### config.mk
export PLATFORM = asap7
export DESIGN_NAME = uart_err_counter
export DESIGN_NICKNAME = d
export VERILOG_FILES = /design/src/rtl/uart_err_counter.sv
export SDC_FILE = /design/constraint.sdc
export NUM_CORES = 1
export LEC_CHECK = 0
export BUFFER_PORTS_ARGS = -buffer_cell BUFx2_ASAP7_75t_R
export CORE_AREA = 1 1 5.1 5.3
export CORNER = BC
export CTS_CLUSTER_SIZE = 40
export DETAILED_ROUTE_END_ITERATION = 10
export DIE_AREA = 0 0 6.1 6.3
export GPL_TIMING_DRIVEN = 0
export PLACE_DENSITY = 0.75
export SYNTH_ARGS = -nofsm -noshare
export SYNTH_HDL_FRONTEND = slang
export SYNTH_SLANG_ARGS = --single-unit
### constraint.sdc
# times in ps, capacitances in fF
create_clock -name clk -period 220 [get_ports clk]
set_input_delay 55 -clock clk [delete_from_list [all_inputs] [get_ports clk]]
set_output_delay 55 -clock clk [all_outputs]
set_load 2 [all_outputs]
### src/rtl/uart_err_counter.sv
// Saturating error counter; a clear and an increment in the same cycle yield 1.
module uart_err_counter #(
  parameter int CNT_WIDTH = 8
) (
  input  logic                 clk,
  input  logic                 reset_n,
  input  logic                 clr,
  input  logic                 inc,
  output logic [CNT_WIDTH-1:0] count
);

  logic [CNT_WIDTH-1:0] base;

  assign base = clr ? '0 : count;

  always_ff @(posedge clk or negedge reset_n) begin
    if (!reset_n) begin
      count <= '0;
    end else if (inc && (base != '1)) begin
      count <= base + CNT_WIDTH'(1);
    end else begin
      count <= base;
    end
  end

endmodule

==> results of run 1 <==
## where the power goes
| part | total, mW | switching [mW] | internal, mW |
|---|---|---|---|
| clock network | 0.0370 | 0.0187 | 0.0183 |
| registers | 0.0369 | 0.00247 | 0.0345 |
| logic | 0.0154 | 0.00935 | 0.00602 |
## synth_stat cells
cell          n
OA21x2        1
AND3x1        1
TIEHIx1       1
AOI211x1      1
OR3x1         3
AOI22x1       1
OR5x2         1
OR2x2         1
OA211x2       2
OR2x4         2
AOI21x1       1
OA221x2       1
DFFASRHQNx1   8
BUFx6f        1
INVx1        11
XNOR2x2       1
AND4x1        2
AO211x2       1
OR5x1         3
NOR2x1        3
NOR3x1        2
## layer usage
layer  GRT usage  share of wire
M2         0.105           0.34
M3        0.0830           0.50
M4        0.0229          0.094
M5        0.0283          0.047
M6             0              0
M7             0              0
## logic make-up (layout without fill, tap and decap cells)
logic type             after synthesis  in the layout  share of synthesized area
XOR/XNOR                             1              1                     0.0228
AO/OA/AOI/OAI                        8              8                      0.176
flip-flops                           8              8                      0.431
buffers and inverters               12             25                     0.0890
other                                1              8                    0.00621
AND/OR/NAND/NOR                     18             18                      0.275
## final timing paths
check | cells after the start | slack [ps] | start | end
hold / removal | 1 | 24 | reset_n | count[1]
max in group asynchronous | 1 | 185 | reset_n | count[3]
hold reg to reg | 1 | 46 | count[7] | count[7]
min in group clk | 2 | 34 | clr | count[7]
setup / recovery | 3 | 39 | count[0] | count[6]
setup reg to reg | 3 | 39 | count[0] | count[6]
## cell type report
type / instances / area (um2)
multi-input cells: 27 / 3.34
fillers: 98 / 7.23
flip-flops and latches: 8 / 3.03
clock buffers: 3 / 0.219
well taps: 30 / 0.875
inverters: 11 / 0.481
plain buffers: 1 / 0.146
repair buffers: 10 / 0.729
tie cells: 8 / 0.350
## worst register-to-register path: stages, from the launching register on
cell         delay, ps
DFFASRHQNx1         56
OR5x2               52
OR5x1               38
XNOR2x2             23
## metrics by stage
step | hold WS [ps] | setup slack (ps) | std cells | util | cell area [um2]
floorplan | 38.1 | 38.5 | 55 | - | 7.35
global placement | 45.1 | 34.0 | 95 | 0.546 | 8.95
detailed placement | 46.2 | 34.0 | 95 | 0.546 | 8.95
CTS | 24.5 | 39.1 | 98 | 0.559 | 9.17
global route | 23.9 | 36.7 | 98 | 0.559 | 9.17
finish | 24.0 | 38.8 | 98 | 0.559 | 9.17
==> metrics.txt, run 1 <==
Die X 6.10 um; Clock Tree Root BUFx2; Die Y 6.30 um; Power, Total 0.0893 mW; CTS clk-pin slew, worst paths 11 ps; # H-tree levels 1; Synth Cell Area 7.04 um2; wire length per cell 1.31 um; Synth Area per Inst 0.147 um2; CP max stage cell DFFASRHQNx1; worst setup path class reg -> reg; cell breakdown of the critical path OR5x2 -> OR5x1 -> XNOR2x2; fin nets 74; maximum vdd drop 1.90 mV; drt total wl 128 um; post-CTS sizing 0; DRT Pass-1 Iters 2; CTS tree built; initial core utilization 0.429; leakage power 4.15 nW; RSZ-0062 raised after global routing false; clock skew 1.36 ps; Biggest register count; max reg flops 8; share of layout cells above drive strength 1 0.353; ANT cells 0; initial drt markers 12; TritonCTS sink count 8; Buf+Inv Stages, Crit Path 0; Synth top area share 0.431; final RePlAce weighted congestion 0.488; setup bufs post-CTS 0; Worst Path Max Fanout 6; Vias per Instance 5.51; I/O pin count 12; Rel. slew slack 0.872; pin count of the biggest net entering global routing 11; row count 15; Synth area leader DFFASRHQNx1; total of max-cap violations 0; max incr delay on CP 56 ps; DRC Markers 0; post-synthesis register bit count 8; run status finished clean; crit path launch type register; synth unique cells 21; Critical Path RT 235 ps; final slew viol count 0; final critical-path share of the clock period 0.824; final hold vios 0; Detailed Place HPWL 99.4 um; port buffer count 10; Final TNS setup 0 ps; Top delay family on crit path simple AND/OR/NAND/NOR gates; total core area 16.4 um2; vias in the first global route 527; global-route congestion overflow total 0; Least-Margin Pin Slew 40.9 ps; Regs by FF count count: 8 flops; Hold-fix buffers, CTS 0; Synth Warn # 1; worst hold-check path type in -> async; most frequent cells in the layout 13 x BUFx2, 11 x INVx1, 8 x DFFASRHQNx1, 8 x TIEHIx1; DR WL M3 64 um; Worst-Skew Late Latency 28 ps; Tot GR Track Use 0.0480; sequential share of the synthesized area 0.431; Cells after Synth 48; CP arrival 196 ps; M4 routed WL 12 um; Max Clock Freq 5.52 GHz; Max Root-Sink Buffers 2; final setup vio count 0; first-pass GRT wire length 226 um; top area cells in the synthesized netlist DFFASRHQNx1 43%, INVx1 6.8%, OR5x1 5.0%; commonest non-fill, non-tap cell in the layout BUFx2; CP Capture Type register; PwrDens 9730 nW/um2; fin crit period 181 ps; Final ANT Viol Nets 0; Via Count 540; Die Footprint 38.4 um2; TritonCTS Buffers 3; DRT M2 WL 44 um; Syn-to-layout area delta 30.2%
Power figures use the tool's default switching activity.
==> inputs of run 2 (changes only) <==
--- a/config.mk
+++ b/config.mk
@@ -12,7 +12,7 @@
 export DETAILED_ROUTE_END_ITERATION = 10
 export DIE_AREA = 0 0 6.1 6.3
 export GPL_TIMING_DRIVEN = 0
-export PLACE_DENSITY = 0.75
+export PLACE_DENSITY = 0.77
 export SYNTH_ARGS = -nofsm -noshare
 export SYNTH_HDL_FRONTEND = slang
 export SYNTH_SLANG_ARGS = --single-unit
==> constraint.sdc (replaced) <==
# times in ps, capacitances in fF
create_clock -name clk -period 150 [get_ports clk]
set_input_delay 37.5 -clock clk [delete_from_list [all_inputs] [get_ports clk]]
set_output_delay 37.5 -clock clk [all_outputs]
set_load 2 [all_outputs]
==> run 2 against run 1 <==
The flow now finishes with violations (negative setup slack). Power grew 58%. Combinational power increased by 130%. Wire length increased by 7.0%. Non-clock buffer count up 10. Sequential cell count stayed put. Register-to-register slack lost 45 ps. Critical path depth is 1 higher. Sequential power rose by 41%. Maximum frequency rose by 16%. First-iteration DRC count decreased by 92%.
==> metrics.txt, run 2 (same netlist as run 1, synthesis figures left out) <==
Power, Total 0.141 mW; final hold vios 0; worst hold-check path type in -> async; Syn-to-layout area delta 45.8%; Hold-fix buffers, CTS 0; internal power 0.0942 mW; TritonCTS sink count 8; port buffer count 10; RSZ-0062 raised after global routing true; Die Footprint 38.4 um2; final slew viol count 0; area post-placement 9.07 um2; fin nets 84; cell breakdown of the critical path OR5x2 -> BUFx3 -> NOR2x1 -> AO211x2; clock share of power 0.386; final setup vio count 7; crit path launch type register; Rel. slew slack 0.874; global-route congestion overflow total 0; DRT Pass-1 Iters 2; Worst R2R Start count[2]; Regs by FF count count: 8 flops; Sw Share 0.334; Die Y 6.30 um; most frequent cells in the layout 14 x BUFx3, 9 x BUFx2, 8 x INVx1, 8 x DFFASRHQNx1, 8 x TIEHIx1; final instance area 10.3 um2; Die X 6.10 um; initial drt markers 1; Vias per Instance 5.54; max incr delay on CP 44 ps; max reg flops 8; fin crit period 156 ps; Max Root-Sink Buffers 2; I/O pin count 12; vias in the first global route 509; run status finished, violations left; drt total wl 137 um; row count 15; total of max-cap violations 0; Biggest register count; R2R setup slack -6 ps; switching power 0.0472 mW; # H-tree levels 1; PwrDens 13800 nW/um2; initial core utilization 0.429; violated checks negative setup slack; Place WS -20.6 ps; Worst Path Max Fanout 4; combinational power share 0.247; worst setup path class reg -> reg; Least-Margin Pin Slew 40.2 ps; leakage power 5.73 nW; post-route worst setup slack -5.93 ps; Final ANT Viol Nets 0; Tot GR Track Use 0.0505; TritonCTS Buffers 3; CTS tree built; wire length per cell 1.27 um; maximum vdd drop 2.83 mV; Detailed Place HPWL 91.7 um; CP Capture Type register; first-pass GRT wire length 234 um; Via Count 598; CP arrival 172 ps; ANT cells 0; clock skew 1.61 ps; Flop pwr share 0.367; final RePlAce weighted congestion 0.460; Reg2Reg Capture Point count[2]; final critical-path share of the clock period 1.04; Max Clock Freq 6.41 GHz; total core area 16.4 um2; pin count of the biggest net entering global routing 11; fillcell total 92; commonest non-fill, non-tap cell in the layout BUFx3; Final TNS setup -25.0 ps; DRC Markers 0; share of layout cells above drive strength 1 0.474; CTS clk-pin slew, worst paths 12 ps; Worst-Skew Late Latency 28 ps; CP max stage cell DFFASRHQNx1; r2r worst-path depth 4; Critical Path RT 166 ps; Clock Tree Root BUFx2
[run 2: cell count changes in the layout (fill, tap and decap cells not counted), sizes merged]
| cell | previous run | this run |
|---|---|---|
| BUF | 14 | 24 |
[run 2: worst max-delay path by stage]
stage               startpoint  endpoint  slack (ps)
floorplan             count[0]  count[6]         -15
global placement      count[0]  count[6]         -21
detailed placement    count[0]  count[6]         -21
CTS                   count[2]  count[6]          -4
global route          count[2]  count[5]         -10
finish                count[2]  count[2]          -6
[run 2: stage by stage]
step           hold WS, ps   util  cells
3_3_place_gp          42.7  0.553     95
5_1_grt               4.44  0.626    108
4_1_cts               5.29  0.597    103
3_5_place_dp          42.7  0.553     95
2_1_floorplan         20.6      -     55
6_report              5.31  0.626    108
[run 2: critical path: cells and delay by family (launching register included)]
kind                   cells  cell delay (ps)
buffers and inverters      1               19
AO/OA/AOI/OAI              1               21
AND/OR/NAND/NOR            2               59
flip-flops                 1               44
[run 2: power by group through the flow]
stage                     combinational [mW]  clock [mW]  sequential [mW]
final                                 0.0349      0.0546           0.0520
after CTS                             0.0317      0.0564           0.0518
after global placement                0.0231           0           0.0550
after floorplan                       0.0163           0           0.0546
after detailed placement              0.0232           0           0.0550
after global routing                  0.0362      0.0597           0.0520
[run 2: layout make-up]
| cell class | instances | area, um2 | area share |
|---|---|---|---|
| Buffer | 1 | 0.262 | 0.0256 |
| Inverter | 11 | 0.525 | 0.0511 |
| Sequential cell | 8 | 3.03 | 0.295 |
| Tap cell | 30 | 0.875 | 0.0852 |
| Tie cell | 8 | 0.350 | 0.0341 |
| Multi-Input combinational cell | 27 | 3.34 | 0.325 |
| Timing Repair Buffer | 20 | 1.66 | 0.162 |
| Clock buffer | 3 | 0.219 | 0.0213 |
[run 2: repair_timing]
action | in CTS | in global routing
setup endpoints to repair | 8 | 14
setup buffers | 5 | 5
resized for setup | 5 | 2
pin swaps | 1 | 1
[run 2: per-layer routing]
layer	global-route usage	wire length (um)
M7	0	0
M2	0.0996	45
M3	0.0911	65
M5	0.0348	8
M6	0	0
M4	0.0252	18
==> inputs of run 3 (changes only) <==
==> constraint.sdc (replaced) <==
# times in ps, capacitances in fF
create_clock -name clk -period 150 [get_ports clk]
set_input_delay 37.5 -clock clk [delete_from_list [all_inputs] [get_ports clk]]
set_output_delay 37.5 -clock clk [all_outputs]
set_load 0.5 [all_outputs]
==> run 3 against run 2 <==
The flow still finishes with violations (negative setup slack). Hold slack got worse by 0.38 ps. Cell area fell by 1.8%. Final cell count fell by 1.9%. Combinational power fell by 5%. Die area did not move. Worst setup slack improved by 0.13 ps. Largest cell class unchanged. Highest routed layer unchanged. Clock skew barely moved. Non-clock buffer count fell by 2. Wire length did not move.
==> metrics.txt, run 3 (same netlist as run 1, synthesis figures left out) <==
final setup vio count 5; # H-tree levels 1; Critical Path RT 166 ps; Via Count 575; Place WS -20.6 ps; wire length per cell 1.29 um; CTS tree built; Vias per Instance 5.42; Die X 6.10 um; post-route worst setup slack -5.79 ps; final hold vios 0; M3 Resource Use GR 0.0895; fillcell total 86; Max Root-Sink Buffers 2; Biggest register count; DRT Pass-1 Iters 2; Worst-Skew Late Latency 29 ps; Max Clock Freq 6.42 GHz; first-pass GRT wire length 229 um; TritonCTS Buffers 3; Clock Tree Root BUFx2; Most Crowded Layer GR M2; vias in the first global route 512; I/O pin count 12; Least-Margin Pin Slew 40.3 ps; Detailed Place HPWL 91.7 um; final critical-path share of the clock period 1.04; most frequent cells in the layout 11 x BUFx3, 10 x BUFx2, 8 x INVx1, 8 x DFFASRHQNx1, 8 x TIEHIx1; Rel. slew slack 0.874; final RePlAce weighted congestion 0.460; Syn-to-layout area delta 43.1%; M2 usage 0.0954; Worst Path Max Fanout 4; cell breakdown of the critical path OR5x2 -> BUFx3 -> NOR2x1 -> AO211x2; leakage power 5.39 nW; worst setup path class reg -> reg; worst hold-check path type in -> async; RSZ-0062 raised after global routing true; M4 Use GR 0.0252; Regs by FF count count: 8 flops; CP Capture Type register; max incr delay on CP 44 ps; Placed Cells 95; CTS clk-pin slew, worst paths 12 ps; clock skew 1.64 ps; violated checks negative setup slack; Final TNS setup -23.7 ps; TritonCTS sink count 8; CP max stage cell DFFASRHQNx1; Buf+Inv Stages, Crit Path 1; max reg flops 8; crit path launch type register; port buffer count 10; Final ANT Viol Nets 0; ANT cells 0; Die Y 6.30 um; total of max-cap violations 0; area post-placement 9.07 um2; Die Footprint 38.4 um2; final instance area 10.1 um2; CP arrival 172 ps; Tot GR Track Use 0.0494; share of layout cells above drive strength 1 0.461; fin nets 82; pin count of the biggest net entering global routing 11; row count 15; global-route congestion overflow total 0; initial core utilization 0.429; PwrDens 14000 nW/um2; maximum vdd drop 3.01 mV; run status finished, violations left; fin crit period 156 ps; commonest non-fill, non-tap cell in the layout BUFx3; initial drt markers 4; Top delay family on crit path simple AND/OR/NAND/NOR gates; final slew viol count 0; Core Util, Final 0.614; DRC Markers 0; Power, Total 0.141 mW; total core area 16.4 um2; drt total wl 137 um; fin cells 106; WHS 4.94 ps
## run 3: cell types whose count changed in the layout (fill, tap and decap cells not counted)
cell / previous run / this run
BUFx3: 14 / 11
BUFx2: 9 / 10
## run 3: report_power, final
part / internal [mW] / leakage [nW] / total (mW) / switching (mW)
sequential: 0.0505 / 0.820 / 0.0519 / 0.00140
combinational: 0.0165 / 4.44 / 0.0331 / 0.0166
clock: 0.0268 / 0.130 / 0.0557 / 0.0289
total: 0.0938 / 5.39 / 0.141 / 0.0469
## run 3: routing by layer
metal | wire length (um) | vias to the layer above
M1 | - | 216
M2 | 44 | 311
M5 | 8 | 0
M6 | 0 | 0
M7 | 0 | -
M4 | 15 | 11
M3 | 68 | 37
## run 3: area by class of cell
cell class                 count  area (um2)  area share
buffer                         1       0.262      0.0260
clock buffer                   3       0.219      0.0217
inverter                      11       0.525      0.0521
multi-input combinational     27        3.34       0.331
sequential                     8        3.03       0.301
tap                           30       0.875      0.0868
tie                            8       0.350      0.0347
timing repair buffer          18        1.47       0.146
## run 3: worst register-to-register path, delay by kind of cell (launching register included)
family | cells | stage delay [ps]
DFF | 1 | 44
and+or+nand+nor | 2 | 60
buffers and inverters | 1 | 19
AOI/OAI and AO/OA | 1 | 21
## run 3: final timing paths
check	startpoint	slack, ps	cells after the start	to
max	count[2]	-6	4	count[2]
min	reset_n	5	1	count[2]
max reg2reg	count[2]	-6	4	count[2]
min reg2reg	count[7]	45	1	count[7]
max in group asynchronous	reset_n	133	1	count[6]
min in group clk	clr	15	2	count[7]
## run 3: timing repair
| item | CTS | global route |
|---|---|---|
| setup buffers | 5 | 3 |
| pin swaps | 1 | 0 |
| endpoints found under the setup margin | 7 | 12 |
| cloned | 0 | 0 |
| hold buffers | 0 | 0 |
| resized for setup | 2 | 4 |
